--- src/rtl/bcd_serial_add_ctrl_if.sv ---
// ============================================================================
//  Module      : bcd_serial_add_ctrl_if
//  Description : Requester handshake and shared single-digit adder bus
//                for the serial packed-BCD addition sequencer.
//  Revision    : 1.0 - initial release
// ============================================================================
`default_nettype none

interface bcd_serial_add_ctrl_if #(
    parameter int DIGITS = 4
);
    // Requester side
    logic                  start;
    logic [4*DIGITS-1:0]   A;
    logic [4*DIGITS-1:0]   B;
    logic                  C_in;
    logic                  busy;
    logic                  done;
    logic [4*DIGITS-1:0]   S;
    logic                  C_out;
    logic                  err;

    // Shared single-digit adder side
    logic [3:0]            add_a;
    logic [3:0]            add_b;
    logic                  add_cin;
    logic [3:0]            add_s;
    logic                  add_cout;

    // Environment: requester plus the external adder
    modport master (
        output start, A, B, C_in, add_s, add_cout,
        input  busy, done, S, C_out, err, add_a, add_b, add_cin
    );

    // Sequencer
    modport slave (
        input  start, A, B, C_in, add_s, add_cout,
        output busy, done, S, C_out, err, add_a, add_b, add_cin
    );
endinterface

`default_nettype wire

--- src/rtl/bcd_serial_add_ctrl.sv ---
// ============================================================================
//  Module      : bcd_serial_add_ctrl
//  Description : Runs a multi-digit packed-BCD add through one shared
//                single-digit BCD adder, one digit per clock, LSD first.
//  Revision    : 1.0 - initial release
// ============================================================================
`default_nettype none

module bcd_serial_add_ctrl #(
    parameter int DIGITS = 4
) (
    input wire                   clk,
    input wire                   rst,
    bcd_serial_add_ctrl_if.slave bus
);

    localparam int W     = 4 * DIGITS;
    localparam int IDX_W = $clog2(DIGITS);

    localparam logic [1:0] c_idle = 2'd0;
    localparam logic [1:0] c_add  = 2'd1;
    localparam logic [1:0] c_done = 2'd2;

    localparam logic [IDX_W-1:0] c_last_idx = IDX_W'(DIGITS - 1);

    logic [1:0]       r_state;
    logic [1:0]       w_next_state;

    logic [W-1:0]     r_a;
    logic [W-1:0]     r_b;
    logic [W-1:0]     r_s;
    logic             r_carry;
    logic             r_cout;
    logic             r_err;
    logic [IDX_W-1:0] r_idx;

    logic             w_last_step;
    logic             w_bad_operand;

    // Any nibble above 9 makes the operand non-BCD.
    function automatic logic has_bad_digit(input logic [W-1:0] v);
        logic bad;
        bad = 1'b0;
        for (int i = 0; i < DIGITS; i++) begin
            if (v[4*i +: 4] > 4'd9) begin
                bad = 1'b1;
            end
        end
        return bad;
    endfunction

    assign w_last_step   = (r_idx == c_last_idx);
    assign w_bad_operand = has_bad_digit(bus.A) | has_bad_digit(bus.B);

    // ------------------------------------------------------------------
    // State register
    // ------------------------------------------------------------------
    always_ff @(posedge clk or posedge rst) begin
        if (rst) begin
            r_state <= c_idle;
        end else begin
            r_state <= w_next_state;
        end
    end

    // ------------------------------------------------------------------
    // Next-state logic
    // ------------------------------------------------------------------
    always_comb begin
        w_next_state = r_state;
        case (r_state)
            c_idle: begin
                if (bus.start) begin
                    w_next_state = c_add;
                end
            end
            c_add: begin
                if (w_last_step) begin
                    w_next_state = c_done;
                end
            end
            c_done:  w_next_state = c_idle;
            default: w_next_state = c_idle;
        endcase
    end

    // ------------------------------------------------------------------
    // Output logic: adder operands are only driven while stepping digits
    // ------------------------------------------------------------------
    always_comb begin
        bus.busy    = 1'b0;
        bus.done    = 1'b0;
        bus.add_a   = 4'd0;
        bus.add_b   = 4'd0;
        bus.add_cin = 1'b0;
        case (r_state)
            c_add: begin
                bus.busy    = 1'b1;
                bus.add_a   = r_a[{r_idx, 2'b00} +: 4];
                bus.add_b   = r_b[{r_idx, 2'b00} +: 4];
                bus.add_cin = r_carry;
            end
            c_done: begin
                bus.done    = 1'b1;
            end
            default: begin
                bus.busy    = 1'b0;
            end
        endcase
    end

    assign bus.S     = r_s;
    assign bus.C_out = r_cout;
    assign bus.err   = r_err;

    // ------------------------------------------------------------------
    // Operand latch, digit stepping and result capture
    // ------------------------------------------------------------------
    always_ff @(posedge clk or posedge rst) begin
        if (rst) begin
            r_a     <= '0;
            r_b     <= '0;
            r_s     <= '0;
            r_carry <= 1'b0;
            r_cout  <= 1'b0;
            r_err   <= 1'b0;
            r_idx   <= '0;
        end else begin
            case (r_state)
                c_idle: begin
                    if (bus.start) begin
                        r_a     <= bus.A;
                        r_b     <= bus.B;
                        r_carry <= bus.C_in;
                        r_idx   <= '0;
                        r_err   <= w_bad_operand;
                    end
                end
                c_add: begin
                    r_s[{r_idx, 2'b00} +: 4] <= bus.add_s;
                    r_carry                  <= bus.add_cout;
                    if (w_last_step) begin
                        // A rejected operand still runs the full sequence but
                        // reports a zero result; the later write wins here.
                        if (r_err) begin
                            r_s    <= '0;
                            r_cout <= 1'b0;
                        end else begin
                            r_cout <= bus.add_cout;
                        end
                    end else begin
                        r_idx <= r_idx + 1'b1;
                    end
                end
                default: begin
                    r_idx <= r_idx;
                end
            endcase
        end
    end

endmodule

`default_nettype wire
--- src/flat_wrapper.sv ---
// flat-port wrapper written by rule: the top's interface ports become plain ports
module bcd_serial_add_ctrl_flat 
#(
    parameter int DIGITS = 4
)
  (clk, rst, bus_start, bus_A, bus_B, bus_C_in, bus_add_s, bus_add_cout, bus_busy, bus_done, bus_S, bus_C_out, bus_err, bus_add_a, bus_add_b, bus_add_cin);
  bcd_serial_add_ctrl_if #(.DIGITS(DIGITS)) bus_i ();
  input wire clk;
  input wire rst;
  input wire logic [$bits(bus_i.start)-1:0] bus_start;
  input wire logic [$bits(bus_i.A)-1:0] bus_A;
  input wire logic [$bits(bus_i.B)-1:0] bus_B;
  input wire logic [$bits(bus_i.C_in)-1:0] bus_C_in;
  input wire logic [$bits(bus_i.add_s)-1:0] bus_add_s;
  input wire logic [$bits(bus_i.add_cout)-1:0] bus_add_cout;
  output wire logic [$bits(bus_i.busy)-1:0] bus_busy;
  output wire logic [$bits(bus_i.done)-1:0] bus_done;
  output wire logic [$bits(bus_i.S)-1:0] bus_S;
  output wire logic [$bits(bus_i.C_out)-1:0] bus_C_out;
  output wire logic [$bits(bus_i.err)-1:0] bus_err;
  output wire logic [$bits(bus_i.add_a)-1:0] bus_add_a;
  output wire logic [$bits(bus_i.add_b)-1:0] bus_add_b;
  output wire logic [$bits(bus_i.add_cin)-1:0] bus_add_cin;
  assign bus_i.start = bus_start;
  assign bus_i.A = bus_A;
  assign bus_i.B = bus_B;
  assign bus_i.C_in = bus_C_in;
  assign bus_i.add_s = bus_add_s;
  assign bus_i.add_cout = bus_add_cout;
  assign bus_busy = bus_i.busy;
  assign bus_done = bus_i.done;
  assign bus_S = bus_i.S;
  assign bus_C_out = bus_i.C_out;
  assign bus_err = bus_i.err;
  assign bus_add_a = bus_i.add_a;
  assign bus_add_b = bus_i.add_b;
  assign bus_add_cin = bus_i.add_cin;
  bcd_serial_add_ctrl #(.DIGITS(DIGITS)) u_core (.clk(clk), .rst(rst), .bus(bus_i));
endmodule
--- config.mk ---
export PLATFORM = ihp-sg13g2
export DESIGN_NAME = bcd_serial_add_ctrl_flat
export DESIGN_NICKNAME = d
export VERILOG_FILES = /design/src/rtl/bcd_serial_add_ctrl_if.sv /design/src/rtl/bcd_serial_add_ctrl.sv /design/src/flat_wrapper.sv
export SDC_FILE = /design/constraint.sdc
export NUM_CORES = 1
export LEC_CHECK = 0
export ABC_CLOCK_PERIOD_IN_PS = 1480
export BUFFER_PORTS_ARGS = -buffer_cell sg13g2_buf_2
export CORE_ASPECT_RATIO = 0.5
export CORE_MARGIN = 35
export CORE_UTILIZATION = 53
export CTS_CLUSTER_SIZE = 8
export DETAILED_ROUTE_END_ITERATION = 16
export PLACE_DENSITY = 0.81
export SLEW_MARGIN = 10
export SYNTH_ARGS = -nofsm -noshare
export SYNTH_HDL_FRONTEND = slang
export SYNTH_SLANG_ARGS = --single-unit
export TNS_END_PERCENT = 100
--- constraint.sdc ---
create_clock -name clk -period 1.48 [get_ports clk]
set_input_delay 0.074 -clock clk [delete_from_list [all_inputs] [get_ports clk]]
set_output_delay 0.074 -clock clk [all_outputs]
set_load 0.05 [all_outputs]
* After elaboration in Yosys (flattened, before gate mapping)
Cells that the tools add are included.
** Word-level totals
- Output and inout port bits :: 29
- Logic and storage cells :: 61
- Register bits :: 55
- Bits of input ports :: 41
** Operators by class
- Add/subtract/negate cells :: 2
- Eq/ne operators :: 6
- Mux-type cells :: 25
- Bitwise gates (word level) :: 1
- Reductions and logical operators :: 7
- Magnitude comparators :: 8
- Shift operators :: 4
** Operators with widths (count)
- 4-bit greater-than comparator, second input constant :: 8
- 16-bit two-way mux :: 2
- 16-bit by 5-bit indexed part select with 4-bit output :: 2
- 16-bit bitwise mux :: 1
- 4-bit by 6-bit variable shift with 16-bit output, first input constant :: 1
- 4-bit by 6-bit indexed part select with 16-bit output :: 1
- 1-bit two-way mux :: 13
- 2-bit two-way mux :: 4
- 4-bit two-way mux :: 2
- 2-bit one-hot mux with 2 select lines :: 2
- 2-bit AND reduction :: 4
- 4-bit negation with 6-bit output :: 1
- 2-bit == test, second input constant :: 2
- 2-bit inequality test, second input constant :: 2
- 3-bit AND reduction :: 1
- 2-bit by 1-bit adder with 2-bit output, second input constant :: 1
- 2-bit by 1-bit == test with 1-bit output, second input constant :: 1
- 2-bit zero test :: 1
- 2-bit by 1-bit inequality test with 1-bit output, second input constant :: 1
- 1-bit one-hot mux with 2 select lines :: 1
- 2-bit nonzero test :: 1
- 1-bit OR :: 1

* Depth between registers and ports, before layout
Gate-level depths: netlist of the first run.
- Depth after elaboration :: 6
- Depth in mapped cells :: 6
- Gate-level depth less buffers :: 4

* Worst setup path after synthesis of the first run
Ideal clock, no wire load.
- Kind :: register to output
- From :: register u_core.r_state[1]
- To :: output port bus_add_cin
- Cell stages (with the launch flop) :: 5
- Arrival time :: 0.930 ns
- Path slack :: 0.476 ns
- Data required time :: 1.406 ns
- Path buffers :: 1
- Path through :: dfrbpq_1 -> nand2b_2 -> inv_2 -> buf_1 -> and2_1
** On the way
- Cells in the longest elaborated chain, start to end :: 2
** Ends and longest elaborated chain
- from (decl) :: line bcd_serial_add_ctrl.sv:26 : logic [1:0] r_state;
- from (signal assigned) :: line bcd_serial_add_ctrl.sv:60 : r_state <= c_idle;
- from (signal assigned) :: line bcd_serial_add_ctrl.sv:62 : r_state <= w_next_state;
- 2-bit by 1-bit == test with 1-bit output :: line bcd_serial_add_ctrl.sv:96 : case (r_state)
- 1-bit two-way mux :: line bcd_serial_add_ctrl.sv:96
- to (decl) :: line flat_wrapper.sv:23 : output wire logic [$bits(bus_i.add_cin)-1:0] bus_add_cin;
No other way between the ends.

* Worst setup path after layout of the first run
- From :: register u_core.r_idx[1]
- To :: output port bus_add_a[1]
** On the way
- Cells in the longest elaborated chain, start to end :: 2
** Ends and longest elaborated chain
- from (decl) :: line bcd_serial_add_ctrl.sv:35 : logic [IDX_W-1:0] r_idx;
- from (signal assigned) :: line bcd_serial_add_ctrl.sv:152 : r_idx <= r_idx + 1'b1;
- from (signal assigned) :: line bcd_serial_add_ctrl.sv:156 : r_idx <= r_idx;
- 16-bit by 5-bit indexed part select with 4-bit output :: line bcd_serial_add_ctrl.sv:99 : bus.add_a = r_a[{r_idx, 2'b00} +: 4];
- 4-bit two-way mux :: line bcd_serial_add_ctrl.sv:96
- to (decl) :: line flat_wrapper.sv:21 : output wire logic [$bits(bus_i.add_a)-1:0] bus_add_a;
No other way between the ends.

==> flow_metrics.env, run 1 <==
export IMPL_run_status="complete, no violations"
export IMPL_vias_per_cell=5.996
export IMPL_setup_viol=0
export IMPL_grt_usage_pct=4.590
export IMPL_portBuffers=69
export IMPL_rows=16
export IMPL_r2r_start="u_core.r_state[0]"
export IMPL_max_cap_violations=0
export IMPL_worst_pin_slew_ps=279.7
export IMPL_setup_slack_ps=179.4
export IMPL_drc=0
export IMPL_drtIter0Drc=64
export IMPL_start_util_pct=58.57
export IMPL_cts_buffers=9
export IMPL_grt_pass1_wl_mm=13.91
export IMPL_postRouteAntennaNets=0
export IMPL_hold_start="bus_A[8]"
export IMPL_timing_fmax_ghz=0.7689
export IMPL_cts_tree="built"
export IMPL_yosysWarnings=1
export IMPL_cts_sinks=55
export IMPL_final_period_utilization_pct=87.88
export IMPL_r2r_worst_path_cells=5
export IMPL_p_sw_share_pct=31.15
export IMPL_vias=1703
export IMPL_hpwl_mm=8.075
export IMPL_clk_pin_slew_ps=50
export IMPL_cts_hold_buf=0
export IMPL_max_slew_margin_rel_pct=88.85
export IMPL_timing_rr_end="u_core.r_a[14]"
export IMPL_final_min_clock_period_ps=1301
export IMPL_cts_path_max_buffers=2
export IMPL_rsz0062_at_grt="no"
export IMPL_path_class="reg -> out"
export IMPL_worstPathRequired_ps=1410
export IMPL_finalMaxSlewViolations=0
export IMPL_netlist_instances=195
export IMPL_ys_dominant_reg_cell="dfrbpq_1"
export IMPL_placed_area_mm2=0.005265
export IMPL_diodes=0
export IMPL_finClkSkew_ps=3.184
export IMPL_p_total_uw=6311
export IMPL_ctsResizeCount=0
export IMPL_arrival_ps=1230
export IMPL_internal_power_uw=4345
export IMPL_synth_area_mm2=0.004727
export IMPL_cp_end_kind="output pin"
export IMPL_grt_pass1_vias=1859
export IMPL_clkPwrFrac_pct=8.3
export IMPL_io_pins=70
export IMPL_fp_coreArea_mm2=0.008070
export IMPL_routed_wirelength_mm=9.648
export IMPL_die_y_um=136.8
export IMPL_insertion_delay_ps=240
export IMPL_pwr_share_seq_pct=52.4
export IMPL_ir_drop_v=0.007325
export IMPL_r2r_slack_ps=330
export IMPL_drive_above_1_share_pct=30.63
export IMPL_pre_cts_ws_ps=357.9
export IMPL_grt_max_degree=9
export IMPL_wl_per_cell_um=33.97
export IMPL_synth_nets=236
export IMPL_finalNonFillerCells=284
export IMPL_drt_pass1_iter_count=4
export IMPL_fin_nets=326
export IMPL_hold_viol_final=0
export IMPL_nWellTaps=0
export IMPL_hold_class="in -> reg"
export IMPL_setup_tns_final_ps=0
export IMPL_hold_depth=2
export IMPL_startpoint_type="register"
export IMPL_placedCellCount=274
export IMPL_pwr_density_cell_mw_per_mm2=1168
export IMPL_p_comb_share_pct=39.3
export IMPL_power_switching_uw=1966
export IMPL_grt_overflow_total=0
export IMPL_ys_seq_area_share_pct=57.01
export IMPL_die_width_um=203.6
export IMPL_cts_root_buf="buf_4"
export IMPL_leakagePower_uw=0.2028
export IMPL_hold_path_end="u_core.r_a[8]"
export IMPL_gp_congestion=0.5031
export IMPL_critical_path_peak_fanout=8
export IMPL_design_area_mm2=0.005401
export IMPL_syn_to_final_growth_pct=14.28
export IMPL_synth_seq_cells=55
export IMPL_syn_avg_cell_area_um2=24.24
export IMPL_ys_types=26
export IMPL_dieArea_mm2=0.02784
export IMPL_fillers=383
export IMPL_antenna_found_initial=0
export IMPL_post_cts_setup_buffers=0
export IMPL_drv_fanout=0
export IMPL_h_tree_depth=3
## through the flow
stage / utilization, % / hold WS, ps
after floorplan: - / 198.3
final: 66.93 / 25.94
after CTS: 66.93 / 17.15
after global routing: 66.93 / 3.850
after detailed placement: 65.24 / 266.6
after global placement: 65.24 / 263.6
## placed cells by master (no fill, tap or decap), drive strengths merged
cell type / n
a21o: 5
a21oi: 4
a221oi: 4
a22oi: 1
and2: 9
and3: 1
buf: 98
dfrbpq: 55
inv: 9
mux2: 37
mux4: 8
nand2: 4
nand2b: 6
nand3b: 2
nand4: 2
nor2: 11
nor2b: 8
nor3: 1
o21ai: 17
or2: 2
## sequential cells by signal (all words and copies together) (netlist names)
| register | flops |
|---|---|
| u_core.r_a | 16 |
| u_core.r_carry | 1 |
| u_core.bus.C_out | 1 |
| u_core.r_idx | 2 |
| u_core.r_state | 2 |
| u_core.r_b | 16 |
| u_core.bus.S | 16 |
| u_core.bus.err | 1 |
## how the worst max path moves through the flow
| stage | from | endpoint | slack, ps | cells after the start |
|---|---|---|---|---|
| floorplan | rst | u_core.bus.C_out | 230 | 1 |
| global placement | u_core.r_state[0] | u_core.r_a[2] | 380 | 5 |
| detailed placement | u_core.r_state[0] | u_core.r_a[7] | 360 | 5 |
| CTS | u_core.r_idx[1] | bus_add_a[1] | 150 | 4 |
| global route | u_core.r_idx[1] | bus_add_a[1] | 100 | 4 |
| finish | u_core.r_idx[1] | bus_add_a[1] | 180 | 4 |
## critical path, cell delays in order, from the launching register on
cell	delay, ps
dfrbpq_1	360
buf_1	240
mux4_1	180
and2_1	80
buf_2	130
## power groups by stage
stage	Combinational (uW)	Sequential (uW)	Clock, uW
3_3_place_gp	2480	3300	0
5_1_grt	2650	3350	582
4_1_cts	2530	3310	536
2_1_floorplan	1790	3520	0
3_5_place_dp	2520	3340	0
6_report	2480	3310	523
## cells in the mapped netlist, types with 2 or more instances
library cell  instances  area (um2)
nor2b_2               2       25.40
a21oi_1               4       36.29
mux2_1               37       671.3
nand4_1               2       21.77
dfrbpq_1             55        2694
nand2_1               4       29.03
nor2b_1               6       54.43
nor2_1               11       79.83
or2_1                 2       18.14
a221oi_1              4       58.06
o21ai_1              17       154.2
nand3b_1              2       25.40
buf_8                 5       117.9
nand2b_1              5       45.36
a21o_1                5       63.50
and2_1                9       81.65
inv_1                 7       38.10
buf_16                3       136.1
mux4_1                8       304.8
## cell type report
| class | instances | area, um2 | area share (%) |
|---|---|---|---|
| repair buffers | 89 | 809.2 | 14.98 |
| inverters | 8 | 45.36 | 0.8398 |
| flip-flops and latches | 55 | 2694 | 49.88 |
| clock buffers | 9 | 130.6 | 2.419 |
| multi-input cells | 122 | 1716 | 31.78 |
| clock inverters | 1 | 5.443 | 0.1008 |
## cell families (layout without fill, tap and decap cells)
family	count (synthesis)	in the layout	share of synthesized area (%)
DFF	55	55	57.01
muxes	45	45	20.65
and+or+nand+nor	46	46	8.829
AOI/OAI and AO/OA	31	31	6.832
buffers and inverters	18	107	6.680
## layer usage
metal   track usage [%]  routed length, um
Metal2            11.25               5308
Metal3            7.567               4333
Metal4                0                  6
Metal5                0                  0
(Power assumes the default switching activity.)
==> run 2: changes to the inputs <==
Settings changed: RECOVER_POWER from default to 50.
==> run 2 against run 1 <==
Against the previous run:
- non-clock buffer count unchanged
- power shrank 0.47%
- clock power is essentially flat
- final area shrank 0.54%
- sequential power barely moved
- register-to-register slack got worse by 40 ps
- worst hold slack gained 0.57 ps
- final cell count did not move
- count of clock-buffer cells in the layout did not move
- critical path type unchanged
- critical endpoint unchanged
==> flow_metrics.env, run 2 (synthesized netlist as in run 1, its figures left out) <==
export IMPL_run_status="complete, no violations"
export IMPL_leakagePower_uw=0.2024
export IMPL_cp_cell_sequence="buf_1 > mux4_1 > and2_1 > buf_2"
export IMPL_final_period_utilization_pct=87.95
export IMPL_p_total_uw=6282
export IMPL_grt_pass1_wl_mm=13.91
export IMPL_ctsResizeCount=0
export IMPL_use_metal4_pct=0
export IMPL_rsz0062_at_grt="no"
export IMPL_gp_congestion=0.5031
export IMPL_portBuffers=69
export IMPL_grtUsagemetal2_pct=11.25
export IMPL_final_cell_mix="58 x buf_2, 55 x dfrbpq_1, 37 x mux2_1"
export IMPL_h_tree_depth=3
export IMPL_path_class="reg -> out"
export IMPL_syn_to_final_growth_pct=13.67
export IMPL_fin_nets=326
export IMPL_finalMaxSlewViolations=0
export IMPL_cp_num_buf_inv=2
export IMPL_vias=1711
export IMPL_arrival_ps=1230
export IMPL_setup_tns_final_ps=0
export IMPL_final_util_pct=66.57
export IMPL_routed_wirelength_mm=9.621
export IMPL_setup_slack_ps=178.3
export IMPL_pwr_density_cell_mw_per_mm2=1169
export IMPL_timing_fmax_ghz=0.7682
export IMPL_diodes=0
export IMPL_die_y_um=136.8
export IMPL_cts_tree="built"
export IMPL_grt_max_degree=9
export IMPL_cts_hold_buf=0
export IMPL_worst_pin_slew_ps=278.0
export IMPL_cp_end_kind="output pin"
export IMPL_finClkSkew_ps=4.361
export IMPL_final_min_clock_period_ps=1302
export IMPL_grt_usage_pct=4.590
export IMPL_r2r_slack_ps=290
export IMPL_design_area_mm2=0.005372
export IMPL_cts_sinks=55
export IMPL_drt_pass1_iter_count=4
export IMPL_drive_above_1_share_pct=25.35
export IMPL_critical_path_peak_fanout=8
export IMPL_vias_per_cell=6.025
export IMPL_startpoint_type="register"
export IMPL_wl_per_cell_um=33.88
export IMPL_max_slew_margin_rel_pct=88.91
export IMPL_rows=16
export IMPL_cts_root_buf="buf_4"
export IMPL_drtIter0Drc=53
export IMPL_cp_slowest_stage_delay_ps=360
export IMPL_clk_pin_slew_ps=50
export IMPL_die_width_um=203.6
export IMPL_postRouteAntennaNets=0
export IMPL_max_cap_violations=0
export IMPL_use_metal3_pct=7.567
export IMPL_ir_drop_v=0.007331
export IMPL_insertion_delay_ps=240
export IMPL_dieArea_mm2=0.02784
export IMPL_worstPathRequired_ps=1410
export IMPL_antenna_found_initial=0
export IMPL_placed_area_mm2=0.005265
export IMPL_grt_overflow_total=0
export IMPL_hpwl_mm=8.075
export IMPL_drv_fanout=0
export IMPL_nWellTaps=0
export IMPL_fp_coreArea_mm2=0.008070
export IMPL_hold_class="in -> reg"
export IMPL_setup_viol=0
export IMPL_grt_busiest_layer="Metal2"
export IMPL_pre_cts_ws_ps=357.9
export IMPL_drc=0
export IMPL_cp_top_family="buffers and inverters"
export IMPL_cp_slowest_cell="dfrbpq_1"
export IMPL_io_pins=70
export IMPL_hold_viol_final=0
export IMPL_grt_pass1_vias=1859
export IMPL_start_util_pct=58.57
export IMPL_cts_buffers=9
export IMPL_post_cts_setup_buffers=0
export IMPL_cts_path_max_buffers=2
export IMPL_layout_commonest_cell="buf_2"
run 2: report_power, final:
group	internal, uW	switching, uW
logic	1100	1350
registers	2980	317
clock network	226	299
total	4310	1970
run 2: cell type report:
class	count	area [um2]
fill	391	2698
sequential	55	2694
multi-input combinational	122	1713
timing repair buffer	89	783.8
clock buffer	9	130.6
inverter	8	45.36
clock inverter	1	5.443
run 2: path summary, 6_finish.rpt:
path	to	from	cells after the start
worst max-delay path	bus_add_a[1]	u_core.r_idx[1]	4
worst min-delay path	u_core.r_b[12]	bus_B[12]	2
worst max register to register	u_core.r_a[14]	u_core.r_state[0]	5
worst min register to register	u_core.bus.S[5]	u_core.bus.S[5]	2
max in group asynchronous	u_core.r_b[8]	rst	5
min in group asynchronous	u_core.r_state[0]	rst	2
run 2: metrics by stage:
| step | hold WS (ps) | std cells |
|---|---|---|
| floorplan | 198.3 | 195 |
| global placement | 263.6 | 274 |
| detailed placement | 266.6 | 274 |
| CTS | 17.15 | 284 |
| global route | 3.850 | 284 |
| finish | 26.51 | 284 |
run 2: layer usage:
metal   routed length [um]  vias to the layer above
Metal5                   0                        -
Metal4                   8                        0
Metal3                4337                        6
Metal2                5275                      783
Metal1                   -                      922
run 2: worst register-to-register path, stage by stage, from the launching register on:
cell and delay [ps]:
dfrbpq_1 240, nor2b_1 110, nor2b_2 250, buf_2 200
buf_8 120, mux2_1 160
==> run 3: changes to the inputs <==
Settings changed: ABC_AREA from default to 1.
==> run 3 against run 2 <==
Against the previous run:
- synthesized cell count rose by 28%
- fmax fell by 4.6%
- first-iteration DRC count is 60% higher
- via count rose by 16%
- critical path depth did not move
- count of clock-buffer cells in the layout stayed put
- largest power group unchanged
- largest cell class unchanged
- critical endpoint is now bus_add_b[3]
- sequential power down 3%
- global-route usage up 0.27 points
- clock power is 1% lower
==> flow_metrics.env, run 3 <==
export IMPL_ir_drop_v=0.008929
export IMPL_portBuffers=69
export IMPL_synth_compound_area_share_pct=15.41
export IMPL_final_min_clock_period_ps=1364
export IMPL_grt_pass1_vias=2101
export IMPL_p_sw_share_pct=33.37
export IMPL_worst_pin_slew_ps=419.9
export IMPL_synth_most_common_cell="dfrbpq_1"
export IMPL_internal_power_uw=3848
export IMPL_drtIter0Drc=85
export IMPL_path_class="reg -> out"
export IMPL_synth_seq_cells=55
export IMPL_die_width_um=200.9
export IMPL_finClkSkew_ps=8.612
export IMPL_gp_congestion=0.5286
export IMPL_cts_path_max_buffers=2
export IMPL_hold_viol_final=0
export IMPL_dieArea_mm2=0.02721
export IMPL_rows=16
export IMPL_wl_per_cell_um=28.50
export IMPL_io_pins=70
export IMPL_start_util_pct=57.51
export IMPL_insertion_delay_ps=240
export IMPL_arrival_ps=1290
export IMPL_clk_pin_slew_ps=50
export IMPL_synth_area_mux_share_pct=7.991
export IMPL_die_y_um=135.5
export IMPL_cts_tree="built"
export IMPL_synth_comb_area_leader="compound AO/OA/AOI/OAI gates"
export IMPL_final_period_utilization_pct=92.19
export IMPL_fp_coreArea_mm2=0.007896
export IMPL_use_metal3_pct=7.657
export IMPL_hold_class="in -> reg"
export IMPL_grt_overflow_total=0
export IMPL_drv_fanout=0
export IMPL_grt_max_degree=9
export IMPL_rsz0062_at_grt="no"
export IMPL_startpoint_type="register"
export IMPL_drc=0
export IMPL_postRouteAntennaNets=0
export IMPL_clkPwrFrac_pct=9.0
export IMPL_nWellTaps=0
export IMPL_setup_viol=0
export IMPL_synth_area_mm2=0.004541
export IMPL_finalNonFillerCells=343
export IMPL_final_cell_mix="56 x buf_2, 55 x dfrbpq_1, 36 x buf_1"
export IMPL_drt_pass1_iter_count=4
export IMPL_h_tree_depth=3
export IMPL_synthXorXnorAreaFrac_pct=0
export IMPL_max_cap_violations=0
export IMPL_synth_top_area_share_pct=59.34
export IMPL_grt_usage_pct=4.858
export IMPL_setup_tns_final_ps=0
export IMPL_ctsResizeCount=0
export IMPL_synth_nets=291
export IMPL_netlist_instances=250
export IMPL_hpwl_mm=8.272
export IMPL_syn_avg_cell_area_um2=18.17
export IMPL_routed_wirelength_mm=9.776
export IMPL_cts_buffers=9
export IMPL_fin_nets=385
export IMPL_antenna_found_initial=0
export IMPL_pwr_share_seq_pct=55.2
export IMPL_yosys_area_top_type="dfrbpq_1"
export IMPL_grtUsagemetal2_pct=12.29
export IMPL_synthTopCellsByArea="dfrbpq_1 59%, mux2_1 8.0%, o21ai_1 6.8%"
export IMPL_use_metal4_pct=0
export IMPL_r2r_worst_path_cells=6
export IMPL_cp_end_kind="output pin"
export IMPL_ys_types=19
export IMPL_finalMaxSlewViolations=0
export IMPL_leakagePower_uw=0.1931
export IMPL_worstPathRequired_ps=1410
export IMPL_grt_pass1_wl_mm=14.28
export IMPL_synth_cells_most_frequent="55 x dfrbpq_1, 34 x o21ai_1, 33 x inv_1"
export IMPL_drive_above_1_share_pct=21.28
export IMPL_run_status="complete, no violations"
export IMPL_yosysWarnings=1
export IMPL_p_comb_share_pct=35.8
export IMPL_syn_to_final_growth_pct=17.14
export IMPL_max_slew_margin_rel_pct=83.25
export IMPL_pwr_density_cell_mw_per_mm2=1086
export IMPL_vias=1985
export IMPL_hold_depth=3
export IMPL_synth_simple_area_share_pct=9.430
export IMPL_critical_path_peak_fanout=8
export IMPL_placedCellCount=332
export IMPL_vias_per_cell=5.787
export IMPL_ys_seq_area_share_pct=59.34
export IMPL_timing_fmax_ghz=0.7329
export IMPL_cts_root_buf="buf_4"
export IMPL_grt_busiest_layer="Metal2"
export IMPL_ys_dominant_reg_cell="dfrbpq_1"
export IMPL_cts_sinks=55
export IMPL_layout_commonest_cell="buf_2"
export IMPL_power_switching_uw=1927
export IMPL_diodes=0
[run 3: worst max-delay path, cell delays in order (launching register included)]
cell and delay (ps):
dfrbpq_1 240, nor2_1 350, a22oi_1 160, a21oi_1 120
buf_2 180
[run 3: per-layer routing]
metal	share of wire [%]	routed length (um)	vias to the layer above
Metal1	-	-	1068
Metal2	55	5423	885
Metal3	44	4260	30
Metal4	0.91	89	2
Metal5	0.020	2	-
[run 3: path summary, 6_finish.rpt]
check | start | end | slack (ps)
worst max-delay path | u_core.r_idx[0] | bus_add_b[3] | 120
worst max register to register | u_core.r_idx[0] | u_core.bus.S[0] | 300
worst min-delay path | bus_add_cout | u_core.r_carry | 20
min in group asynchronous | rst | u_core.bus.S[2] | 170
max in group asynchronous | rst | u_core.r_a[5] | 780
worst min register to register | u_core.bus.S[4] | u_core.bus.S[4] | 290
[run 3: logic make-up (layout without fill, tap and decap cells)]
family                 after synthesis  count (layout)
AO/OA/AOI/OAI                       74              74
flip-flops                          55              55
AND/OR/NAND/NOR                     54              54
buffers and inverters               47             140
multiplexers                        20              20
[run 3: layout make-up]
class	count	area, um2
flip-flops and latches	55	2694
fillers	379	2576
multi-input cells	148	1488
repair buffers	93	785.6
inverters	37	215.9
clock buffers	9	130.6
clock inverters	1	5.443
[run 3: what timing repair did]
item                      in CTS  in global routing
setup buffers                  0                  0
hold buffers                   0                  1
hold endpoints to repair       0                  1
[run 3: metrics by stage]
stage | total power (uW) | instance area [um2] | hold slack (ps) | util (%) | setup slack [ps]
after global placement | 5267 | 5198 | 259.1 | 65.83 | 444.8
after floorplan | 4723 | 4541 | 179.0 | - | 234.5
final | 5775 | 5320 | 18.06 | 67.37 | 115.5
after global routing | 6071 | 5320 | 0.8865 | 67.37 | 44.76
after detailed placement | 5345 | 5198 | 262.1 | 65.83 | 423.3
after CTS | 5854 | 5334 | 8.426 | 67.56 | 143.6
[run 3: power by group through the flow]
stage | sequential (uW) | combinational, uW | clock (uW)
final | 3190 | 2070 | 519
after detailed placement | 3220 | 2120 | 0
after global placement | 3200 | 2070 | 0
after floorplan | 3460 | 1260 | 0
after global routing | 3230 | 2250 | 590
after CTS | 3200 | 2130 | 529
